<file path="src/rtl/seq_detect_prog.sv">
// Runtime-programmable serial pattern detector: matches the last cfg_len accepted bits
// against a loaded pattern, pulses dout for one cycle per match, and counts matches.
module seq_detect_prog #(
    parameter int MAX_LEN       = 8,
    parameter int LEN_W         = $clog2(MAX_LEN) + 1,
    parameter int CNT_W         = 8,
    parameter int RESET_PATTERN = 'b1010,
    parameter int RESET_LEN     = 4,
    parameter bit RESET_OVERLAP = 1'b1
) (
    input  logic               clk,
    input  logic               reset,
    input  logic               cfg_load,
    input  logic [MAX_LEN-1:0] cfg_pattern,
    input  logic [LEN_W-1:0]   cfg_len,
    input  logic               cfg_overlap,
    input  logic               din_valid,
    input  logic               din,
    input  logic               cnt_clr,
    output logic               dout,
    output logic [CNT_W-1:0]   match_count,
    output logic               cnt_sat
);

    localparam logic [LEN_W-1:0] LEN_MAX = LEN_W'(MAX_LEN);
    localparam logic [LEN_W-1:0] LEN_ONE = LEN_W'(1);
    localparam logic [CNT_W-1:0] CNT_MAX = '1;

    function automatic logic [LEN_W-1:0] clamp_len(input logic [LEN_W-1:0] l);
        logic [LEN_W-1:0] r;
        if (l == '0)
            r = LEN_ONE;
        else if (l > LEN_MAX)
            r = LEN_MAX;
        else
            r = l;
        return r;
    endfunction

    logic [MAX_LEN-1:0] pat_q, hist_q, hist_d, hist_shift, mask;
    logic [LEN_W-1:0]   len_q, fill_q, fill_d, fill_inc;
    logic               ovl_q, dout_q, accept, hit;
    logic [CNT_W-1:0]   cnt_q, cnt_d;

    // din_valid qualifies din and there is no ready: every valid bit is consumed,
    // except in a cfg_load cycle, where the bit is dropped and detection restarts.
    always_comb begin
        accept     = din_valid && !cfg_load;
        hist_shift = {hist_q[MAX_LEN-2:0], din};
        fill_inc   = (fill_q >= len_q) ? fill_q : fill_q + LEN_ONE;
        mask       = '0;
        for (int i = 0; i < MAX_LEN; i++)
            mask[i] = (LEN_W'(i) < len_q);
        hit = accept && (fill_inc >= len_q) && (((hist_shift ^ pat_q) & mask) == '0);

        hist_d = hist_q;
        fill_d = fill_q;
        if (cfg_load) begin
            hist_d = '0;
            fill_d = '0;
        end else if (accept) begin
            if (hit && !ovl_q) begin
                hist_d = '0;
                fill_d = '0;
            end else begin
                hist_d = hist_shift;
                fill_d = fill_inc;
            end
        end

        // Clear is applied before the increment so clear+match yields 1.
        cnt_d = cnt_clr ? '0 : cnt_q;
        if (hit && cnt_d != CNT_MAX)
            cnt_d = cnt_d + 1'b1;
    end

    always_ff @(posedge clk) begin
        if (reset) begin
            pat_q  <= MAX_LEN'(RESET_PATTERN);
            len_q  <= clamp_len(LEN_W'(RESET_LEN));
            ovl_q  <= RESET_OVERLAP;
            hist_q <= '0;
            fill_q <= '0;
            dout_q <= 1'b0;
            cnt_q  <= '0;
        end else begin
            if (cfg_load) begin
                pat_q <= cfg_pattern;
                len_q <= clamp_len(cfg_len);
                ovl_q <= cfg_overlap;
            end
            hist_q <= hist_d;
            fill_q <= fill_d;
            dout_q <= hit;
            cnt_q  <= cnt_d;
        end
    end

    assign dout        = dout_q;
    assign match_count = cnt_q;
    assign cnt_sat     = &cnt_q;

endmodule

</file>
<file path="config.mk">
export PLATFORM = ihp-sg13g2
export DESIGN_NAME = seq_detect_prog
export DESIGN_NICKNAME = d
export VERILOG_FILES = /design/src/rtl/seq_detect_prog.sv
export SDC_FILE = /design/constraint.sdc
export NUM_CORES = 1
export LEC_CHECK = 0
export BUFFER_PORTS_ARGS = -buffer_cell sg13g2_buf_2
export CAP_MARGIN = 20
export CORE_ASPECT_RATIO = 0.5
export CORE_MARGIN = 24
export CORE_UTILIZATION = 37
export CTS_CLUSTER_SIZE = 6
export DETAILED_ROUTE_END_ITERATION = 8
export PLACE_DENSITY = 0.61
export SLEW_MARGIN = 20
export SYNTH_ARGS = -nofsm -noshare
export SYNTH_HDL_FRONTEND = slang
export SYNTH_SLANG_ARGS = --single-unit
</file>
<file path="constraint.sdc">
create_clock -name clk -period 2 [get_ports clk]
set_clock_uncertainty 0.05 [all_clocks]
set_input_delay 0 -clock clk [delete_from_list [all_inputs] [get_ports clk]]
set_output_delay 0 -clock clk [all_outputs]
set_load 0.02 [all_outputs]
</file>
[Word-level counts from Yosys, hierarchy flattened]
Cells that the tools add are included.
Word-level totals
  register bits after elaboration: 33
  input bits: 19
  output and inout bits: 10
Cells by class
  add/sub/neg operators: 2
  order comparisons: 11
  equality and inequality tests: 1
  mux-type cells: 7
  bitwise operators: 2
  reduce and logical (&&, ||, !) cells: 11
Operators with widths (number)
  $lt A3 B4 Y1 const A: 4
  $mux W4: 4
  $mux W8: 2
  $add A8 B1 Y8 const B: 1
  $and A8 B8 Y8: 1
  $ge A4 B4 Y1: 2
  $logic_not A8 Y1: 1
  $lt A1 B4 Y1 const A: 2
  $lt A2 B4 Y1 const A: 2
  $ne A8 B8 Y1 const B: 1
  $reduce_and A8 Y1: 1
  $xor A8 B8 Y8: 1
  $mux W7: 1
  $logic_and A1 B1 Y1: 5
  $add A4 B1 Y4 const B: 1
  $gt A4 B4 Y1 const B: 1
  $logic_not A4 Y1: 1
  $logic_not A1 Y1: 2
  $reduce_or A2 Y1: 1

[Depth between registers and ports, before layout]
Gate-level depths: netlist of run 1.
  depth in word-level cells: 7
  mapped depth: 9
  gate-level depth less buffers: 7

[Worst setup path before layout of run 1]
Ideal clock, no wire load.
  kind: flip-flop to flip-flop
  start: register len_q[0]
  end: register cnt_q[2], in the netlist match_count[2]
  setup time: 0.118 ns
  arrival time: 1.357 ns
  required time: 1.832 ns
  path slack: 0.476 ns
  stages on the path, launching flop included: 9
  buffers on the path: 1
  period minus slack after synthesis: 1.524 ns
  cell sequence: dfrbpq_1 > or4_1 > a22oi_1 > nand4_1 > or3_1 > a221oi_1 > buf_2 > nand3_1 > mux2_1
Between the ends
  word-level cells in the longest chain between the ends: 7
Ends and longest elaborated chain
  start: declaration: RTL line 41  | logic [LEN_W-1:0] len_q, fill_q, fill_d, fill_inc;
  start signal: assignment: RTL line 80  | len_q <= clamp_len(LEN_W'(RESET_LEN));
  start signal: assignment: RTL line 89  | len_q <= clamp_len(cfg_len);
  $ge A4 B4 Y1: RTL line 50  | fill_inc = (fill_q >= len_q) ? fill_q : fill_q + LEN_ONE;
  $mux W4: RTL line 50
  $ge A4 B4 Y1: RTL line 54  | hit = accept && (fill_inc >= len_q) && (((hist_shift ^ pat_q) & mask) == '0);
  $logic_and A1 B1 Y1: RTL line 54
  $logic_and A1 B1 Y1 (*): RTL line 54
  $logic_and A1 B1 Y1 (*): RTL line 73  | if (hit && cnt_d != CNT_MAX)
  $mux W8 (*): RTL line 73
  end signal: assignment: RTL line 95  | cnt_q <= cnt_d;
  end: declaration: RTL line 43  | logic [CNT_W-1:0] cnt_q, cnt_d;
Mark *: on every way between the ends. The rest lies on a longest branch, timed or not.
A chain may end at the register's enable or synchronous reset.

[Final worst setup path of run 1]
  start: register len_q[3]
  end: register cnt_q[4], in the netlist match_count[4]
Same word-level chain as after synthesis.

==> results of run 1 <==
[flip-flops by register name, summed over array words and instances, names as in the netlist]
signal,cells
len_q,4
dout,1
pat_q,8
match_count,8
hist_q,7
ovl_q,1
fill_q,4
[tightest hold or removal path, stage by stage]
cell and delay (ns):
buf_2 0.09, mux2_1 0.10, or2_1 0.06
[cell usage in the layout, fill, tap and decap left out, types with 3 or more instances in the layout]
cell type      count
dfrbpq_1          33
tiehi             33
nand2_1           32
buf_2             29
inv_1             23
dlygate4sd3_1     18
a21oi_1           17
o21ai_1           15
nor2_1            13
nand2b_1          11
nand4_1            9
xor2_1             9
buf_4              9
buf_1              9
or2_1              7
and2_1             6
a22oi_1            6
mux2_1             5
nor2b_1            4
a221oi_1           4
nand3_1            4
or3_1              3
nor3_1             3
[area by class of cell]
type / instances / share of cell area, %
tie: 33 / 5.61
timing repair buffer: 56 / 14.6
multi-input combinational: 157 / 36.0
inverter: 16 / 2.04
clock buffer: 9 / 3.06
sequential: 33 / 37.9
clock inverter: 7 / 0.892
[cell usage after synthesis, types with 5 or more instances]
| library cell | instances | share of area [%] |
|---|---|---|
| o21ai_1 | 15 | 4.1 |
| and2_1 | 6 | 1.6 |
| xor2_1 | 9 | 3.9 |
| nor2_1 | 13 | 2.8 |
| nand2_1 | 32 | 7.0 |
| inv_1 | 16 | 2.6 |
| a22oi_1 | 6 | 2.0 |
| nand4_1 | 9 | 2.9 |
| mux2_1 | 5 | 2.7 |
| or2_1 | 7 | 1.9 |
| a21oi_1 | 17 | 4.6 |
| buf_1 | 6 | 1.3 |
| nand2b_1 | 11 | 3.0 |
| dfrbpq_1 | 33 | 49 |
[metrics by stage]
step	hold WS, ns	util [%]	instance area (um2)
floorplan	0.0558	-	3560
global placement	0.127	44.3	3810
detailed placement	0.131	44.3	3810
CTS	0.0359	49.6	4270
global route	0.0291	49.6	4270
finish	0.0438	49.6	4270
[power by group]
part / internal, mW / switching, mW
sequential: 0.903 / 0.00958
clock: 0.175 / 0.169
combinational: 0.0553 / 0.0519
total: 1.13 / 0.230
[metal layers]
metal	vias to the layer above	global-route usage, %	part of all wire [%]
Metal3	26	7.50	47
Metal5	-	0	0
Metal1	909	-	-
Metal4	0	0	1.4
Metal2	741	10.2	52
[worst min path at each step]
stage                     slack [ns]            from  endpoint  depth (start not counted)
after detailed placement        0.13  cfg_pattern[7]  pat_q[7]                          3
final                           0.04        cfg_load     ovl_q                          3
after CTS                       0.04        cfg_load     ovl_q                          3
after global placement          0.13  cfg_pattern[2]  pat_q[2]                          3
after floorplan                 0.06  cfg_pattern[0]  pat_q[0]                          2
after global routing            0.03        cfg_load     ovl_q                          3
[logic make-up after synthesis]
kind of cell / after synthesis / synth area share (%)
AND/OR/NAND/NOR: 98 / 25.9
other: 1 / 0.218
AO/OA/AOI/OAI: 43 / 12.8
buffers and inverters: 25 / 4.91
flip-flops: 33 / 48.6
multiplexers: 5 / 2.73
XOR/XNOR: 11 / 4.80
[repair_timing]
| action | 4_1_cts | 5_1_grt |
|---|---|---|
| hold buffers | 18 | 0 |
| hold endpoints to repair | 17 | 0 |
| setup buffers | 0 | 0 |
==> results_dict.tcl, run 1 <==
set metrics [dict create \
    die_y_um 115 \
    core.rowCount 17 \
    reg2reg_depth 9 \
    grt_overflow 0 \
    max_slew.worst_pin.slew_ns 0.456 \
    finalNonFillerCells 311 \
    cp-start-kind "flip-flop" \
    grt_pass1_wl_um 10200 \
    hpwlAfterDp_um 4680 \
    slew_viol_final 0 \
    drc 0 \
    crit_end "match_count[4]" \
    drv_fanout 0 \
    critPathMaxFanout 8 \
    port_buffers 28 \
    dr_total_vias 1676 \
    timing_worst_setup_path_type "flip-flop to flip-flop" \
    grt_pass1_vias 1754 \
    r2r_setup_slack_ns 0.19 \
    finalWirelength_um 6170 \
    syn_inst 216 \
    post-place-ws_ns 0.233 \
    routedWlPerCell_um 19.8 \
    dieArea_mm2 0.0209 \
    nFillCells 517 \
    setup_ws_ns 0.190 \
    path_buf_inv 3 \
    via_per_inst 5.39 \
    drt-metal2-wl_um 3200 \
    cts_resized 0 \
    fmax_mhz 552 \
    antenna_left 0 \
    grt_max_degree 9 \
    ys_seq_elements 33 \
    hp-class "input port to flip-flop" \
    max_slew_margin_pct 81.8 \
    p_per_area_mw_per_mm2 319 \
    crit_start "len_q[3]" \
    synth.avg_cell_area_um2 15.4 \
    metal3WireLength_um 2880 \
    leakagePower_nw 289 \
    die_w_um 182 \
    syn_area_mm2 0.00332 \
    finalPower_mw 1.36 \
    final_nets 325 \
    drtPass1Iterations 4 \
    cts.clk_slew.worst_paths_ns 0.04 \
    clk_latency_ns 0.23 \
    critPathTopFamily "compound AO/OA/AOI/OAI gates" \
    ioPinCount 29 \
    tns_ns 0 \
    multiInputGateArea_mm2 0.00154 \
    synth_seq_area_share_pct 48.6 \
    cts_tree "built" \
    clock_path_buffers 2 \
    initial_utilization_pct 38.6 \
    path_depth 9 \
    rr_endpoint "match_count[4]" \
    endpoint_kind "flip-flop" \
    drtIter0Drc 65 \
    grt_antenna_before_repair 0 \
    placed_cells 277 \
    htreeDepth 3 \
    maxCapViolCount 0 \
    areaGrowthSynthToFinish_pct 28.5 \
    drive_above_1_share_pct 12.2 \
    cp.arrival_ns 1.86 \
    synth.distinct_cells 29 \
    yosysWarnings 1 \
    period_needed_ns 1.81 \
    root_buffer "buf_4" \
    regArea_mm2 0.00162 \
    hold_viol_final 0 \
    path_cells "buf_1 > buf_2 > nand2_1 > a221oi_1 > o21ai_1 > a221oi_1 > buf_1 > nand4_1 > nand2b_1" \
    peakVddDrop_v 0.00302 \
    wl_metal4_um 88 \
    r2r_start "len_q[3]" \
    max_stage_delay_ns 0.31 \
    outcome "completed" \
    tapCellCount 0 \
    yosys_most_used_dff "dfrbpq_1" \
    setup_viol 0 \
    cp_slowest_cell "a221oi_1" \
    rsz0062_at_grt "no" \
    cts_sinks 33 \
    crit_required_ns 2.05 \
    grt_use_total_pct 4.33 \
    coreArea_mm2 0.00861 \
    timing.final.crit_share_pct 90.5 \
    cts_made_buffers 9 \
    antenna_cells 0 \
    gp_congestion 0.480 \
]
Note: power is estimated with default switching activity, not from simulation.
==> run 2, diff against run 1 <==
==> constraint.sdc (replaced) <==
create_clock -name clk -period 2.2 [get_ports clk]
set_clock_uncertainty 0.05 [all_clocks]
set_input_delay 0 -clock clk [delete_from_list [all_inputs] [get_ports clk]]
set_output_delay 0 -clock clk [all_outputs]
set_load 0.02 [all_outputs]
==> run 2 against run 1 <==
  * Die area unchanged
  * Worst hold slack got worse by 0.031 ns
  * Routed wire length is 1.5% higher
  * Combinational power is 8% lower
  * Final cell count rose by 0.32%
  * Via count decreased by 0.24%
  * Global-route usage about the same
  * Clock power down 9.3%
  * Sequential power is 9.0% lower
  * Largest power group unchanged
  * Highest routed layer unchanged
==> results_dict.tcl, run 2 (synthesis gave the netlist of run 1 again) <==
set metrics [dict create \
    final_nets 326 \
    grt_overflow 0 \
    dr_total_vias 1672 \
    cp-start-kind "flip-flop" \
    grt_pass1_vias 1708 \
    areaGrowthSynthToFinish_pct 28.9 \
    metal3WireLength_um 2790 \
    cts_made_buffers 9 \
    max_slew.worst_pin.slew_ns 0.463 \
    drv_fanout 0 \
    r2r_setup_slack_ns 0.29 \
    clock_path_buffers 2 \
    whs_ns 0.0124 \
    cts_resized 0 \
    rsz0062_at_grt "no" \
    tns_ns 0 \
    coreArea_mm2 0.00861 \
    peakVddDrop_v 0.00234 \
    grt_antenna_before_repair 0 \
    critPathMaxFanout 7 \
    grt_max_degree 9 \
    grt_use_total_pct 4.29 \
    drtIter0Drc 54 \
    cp_slowest_cell "a221oi_1" \
    max_slew_margin_pct 81.5 \
    initial_utilization_pct 38.6 \
    wl_metal4_um 99 \
    gp_congestion 0.491 \
    timing.final.crit_share_pct 87.0 \
    setup_ws_ns 0.285 \
    post_dp_cell_area_mm2 0.00381 \
    via_per_inst 5.36 \
    drive_above_1_share_pct 11.9 \
    cts_sinks 33 \
    maxCapViolCount 0 \
    cts_setup_buffers 0 \
    dieArea_mm2 0.0209 \
    cts.clk_slew.worst_paths_ns 0.04 \
    finalWirelength_um 6260 \
    core.rowCount 17 \
    antenna_cells 0 \
    cp.arrival_ns 1.97 \
    p_per_area_mw_per_mm2 289 \
    slew_viol_final 0 \
    finalPower_mw 1.24 \
    grt_pass1_wl_um 10100 \
    ioPinCount 29 \
    highest_layer "Metal4" \
    tapCellCount 0 \
    setup_viol 0 \
    finalNonFillerCells 312 \
    hp-class "input port to flip-flop" \
    post-place-ws_ns 0.367 \
    post-route-util_pct 49.8 \
    hold_viol_final 0 \
    htreeDepth 3 \
    stdcell_area_mm2 0.00429 \
    fmax_mhz 522 \
    cts_tree "built" \
    max_stage_delay_ns 0.40 \
    outcome "completed" \
    endpoint_kind "flip-flop" \
    multiInputGateArea_mm2 0.00154 \
    placed_cells 277 \
    die_y_um 115 \
    period_needed_ns 1.91 \
    timing_worst_setup_path_type "flip-flop to flip-flop" \
    routedWlPerCell_um 20.1 \
    leakagePower_nw 288 \
    path_common_cell "buf_1" \
    hpwlAfterDp_um 4660 \
    die_w_um 182 \
    antenna_left 0 \
    final_cell_mix "dfrbpq_1 (33), tiehi (33), nand2_1 (32)" \
    drc 0 \
    port_buffers 28 \
    root_buffer "buf_4" \
    nFillCells 517 \
    regArea_mm2 0.00162 \
    path_cells "buf_1 > buf_1 > nand2_1 > a221oi_1 > o21ai_1 > a221oi_1 > buf_1 > nand4_1 > nand2b_1" \
    crit_required_ns 2.25 \
    drtPass1Iterations 4 \
    drt-metal2-wl_um 3370 \
    clk_latency_ns 0.22 \
]
## run 2: cell count changes in the layout (fill, tap and decap cells not counted)
cell,previous run,this run
dlygate4sd3_1,18,19
buf_1,9,10
buf_2,29,28
## run 2: power by group
group	switching [mW]	internal, mW
clock	0.152	0.159
sequential	0.00882	0.821
combinational	0.0470	0.0511
total	0.208	1.03
## run 2: worst paths after layout
path / depth (start not counted) / to / from
min reg2reg: 2 / hist_q[6] / hist_q[6]
max reg2reg: 9 / match_count[1] / len_q[3]
max: 9 / match_count[1] / len_q[3]
min: 3 / match_count[3] / reset
## run 2: repair_timing
action | in CTS | in global routing
hold buffers | 19 | 0
endpoints found under the setup margin | 0 | 0
endpoints found under the hold margin | 18 | 0
## run 2: worst max-delay path, delay by kind of cell (launching register included)
family,cells,cell delay [ns]
simple gates,3,0.29
buf+inv,3,0.51
flops,1,0.22
compound gates,3,0.73
## run 2: final cells by class
type,instances,share of cell area (%)
clock buffers,9,3.05
clock inverters,7,0.889
inverters,16,2.03
multi-input cells,157,35.9
flip-flops and latches,33,37.7
tie cells,33,5.59
repair buffers,57,14.9
## run 2: metal layers
metal,vias up,track usage [%]
Metal5,-,0
Metal4,0,0
Metal3,27,7.27
Metal2,733,10.3
Metal1,912,-
==> run 3, diff against run 2 <==
--- a/config.mk
+++ b/config.mk
@@ -13,6 +13,7 @@
 export CTS_CLUSTER_SIZE = 6
 export DETAILED_ROUTE_END_ITERATION = 8
 export PLACE_DENSITY = 0.61
+export REMOVE_ABC_BUFFERS = 1
 export SLEW_MARGIN = 20
 export SYNTH_ARGS = -nofsm -noshare
 export SYNTH_HDL_FRONTEND = slang
==> run 3 against run 2 <==
  * Sequential cell count unchanged
  * Worst setup slack improved by 0.10 ns
  * Sequential power is essentially flat
  * Sequential share of layout area decreased by 0.71 points
  * Via count is 0.90% lower
  * Total power grew 0.68%
  * Highest routed layer unchanged
==> results_dict.tcl, run 3 (synthesis gave the netlist of run 1 again) <==
set metrics [dict create \
    die_y_um 115 \
    grt_use_total_pct 4.44 \
    max_slew_margin_pct 80.9 \
    post-place-ws_ns 0.413 \
    timing.final.crit_share_pct 82.4 \
    tns_ns 0 \
    setup_viol 0 \
    whs_ns 0.0655 \
    endpoint_kind "flip-flop" \
    worstHoldStart "cfg_load" \
    antenna_left 0 \
    fmax_mhz 552 \
    core.rowCount 17 \
    htreeDepth 3 \
    peakVddDrop_v 0.00131 \
    crit_required_ns 2.26 \
    placed_cells 277 \
    slew_viol_final 0 \
    finalNonFillerCells 317 \
    cts.clk_slew.worst_paths_ns 0.04 \
    setup_ws_ns 0.387 \
    period_needed_ns 1.81 \
    r2r_start "len_q[1]" \
    rsz0062_at_grt "no" \
    final_nets 331 \
    final_cell_mix "dfrbpq_1 (33), tiehi (33), nand2_1 (32)" \
    cts_made_buffers 9 \
    post_dp_cell_area_mm2 0.00381 \
    die_w_um 182 \
    highest_layer "Metal4" \
    clock_path_buffers 2 \
    whs_path_depth 3 \
    clk_latency_ns 0.23 \
    grt_overflow 0 \
    rr_endpoint "match_count[1]" \
    cts_sinks 33 \
    grt_antenna_before_repair 0 \
    drv_fanout 0 \
    drt-metal2-wl_um 3500 \
    reg2reg_depth 9 \
    metal3WireLength_um 2820 \
    finalWirelength_um 6470 \
    grt_pass1_vias 1696 \
    max_slew.worst_pin.slew_ns 0.480 \
    drc 0 \
    wl_metal4_um 147 \
    cp.arrival_ns 1.87 \
    grt_max_degree 9 \
    gp_congestion 0.487 \
    dr_total_vias 1657 \
    tapCellCount 0 \
    r2r_setup_slack_ns 0.39 \
    root_buffer "buf_4" \
    hp-class "input port to flip-flop" \
    antenna_cells 0 \
    routedWlPerCell_um 20.4 \
    drive_above_1_share_pct 11.7 \
    via_per_inst 5.23 \
    drtIter0Drc 77 \
    areaGrowthSynthToFinish_pct 31.4 \
    grt_pass1_wl_um 10300 \
    timing_worst_setup_path_type "flip-flop to flip-flop" \
    leakagePower_nw 288 \
    initial_utilization_pct 38.6 \
    critPathMaxFanout 8 \
    coreArea_mm2 0.00861 \
    maxCapViolCount 0 \
    stdcell_area_mm2 0.00437 \
    hpwlAfterDp_um 4690 \
    drtPass1Iterations 4 \
    cts_tree "built" \
    hold-path-endpoint "pat_q[1]" \
    dieArea_mm2 0.0209 \
    cts_resized 0 \
    port_buffers 28 \
    ioPinCount 29 \
    p_per_area_mw_per_mm2 286 \
    hold_viol_final 0 \
    outcome "completed" \
    cp-start-kind "flip-flop" \
]
-- run 3: how the worst max path moves through the flow --
stage | startpoint | to | slack [ns] | cells past startpoint
2_1_floorplan | len_q[3] | match_count[3] | 0.40 | 7
3_3_place_gp | len_q[1] | match_count[4] | 0.46 | 9
3_5_place_dp | len_q[1] | match_count[1] | 0.41 | 9
4_1_cts | len_q[1] | match_count[4] | 0.39 | 9
5_1_grt | len_q[1] | match_count[1] | 0.21 | 9
6_report | len_q[1] | match_count[1] | 0.39 | 9
-- run 3: metal layers --
metal	global-route usage [%]	vias up
Metal4	0	0
Metal3	7.30	32
Metal2	11.0	704
Metal1	-	921
Metal5	0	-
-- run 3: worst max-delay path, stage by stage, from the launching register on --
cell and delay (ns):
dfrbpq_1 0.23, buf_1 0.13, or3_1 0.16, a22oi_1 0.07, nand4_1 0.15, or3_1 0.21
a221oi_1 0.26, buf_1 0.22, nand4_1 0.15, nand2b_1 0.06
-- run 3: layout make-up --
| cell class | count | area, um2 |
|---|---|---|
| clock buffer | 9 | 131 |
| sequential | 33 | 1620 |
| multi-input combinational | 157 | 1540 |
| clock inverter | 7 | 38.1 |
| inverter | 16 | 87.1 |
| fill | 504 | 4240 |
| timing repair buffer | 62 | 719 |
| tie | 33 | 240 |
-- run 3: timing repair --
item,4_1_cts,5_1_grt
hold endpoints to repair,18,0
hold buffers,24,0
setup buffers,0,0
-- run 3: stage by stage --
stage          util, %  total power [mW]
2_1_floorplan        -             0.882
3_3_place_gp      44.2             0.915
3_5_place_dp      44.2             0.915
4_1_cts           50.7              1.26
5_1_grt           50.7              1.30
6_report          50.7              1.25
-- run 3: power breakdown --
group          internal [mW]  total [mW]  switching, mW
sequential             0.821       0.829        0.00809
combinational         0.0560       0.106         0.0498
clock                  0.159       0.314          0.154
total                   1.04        1.25          0.212
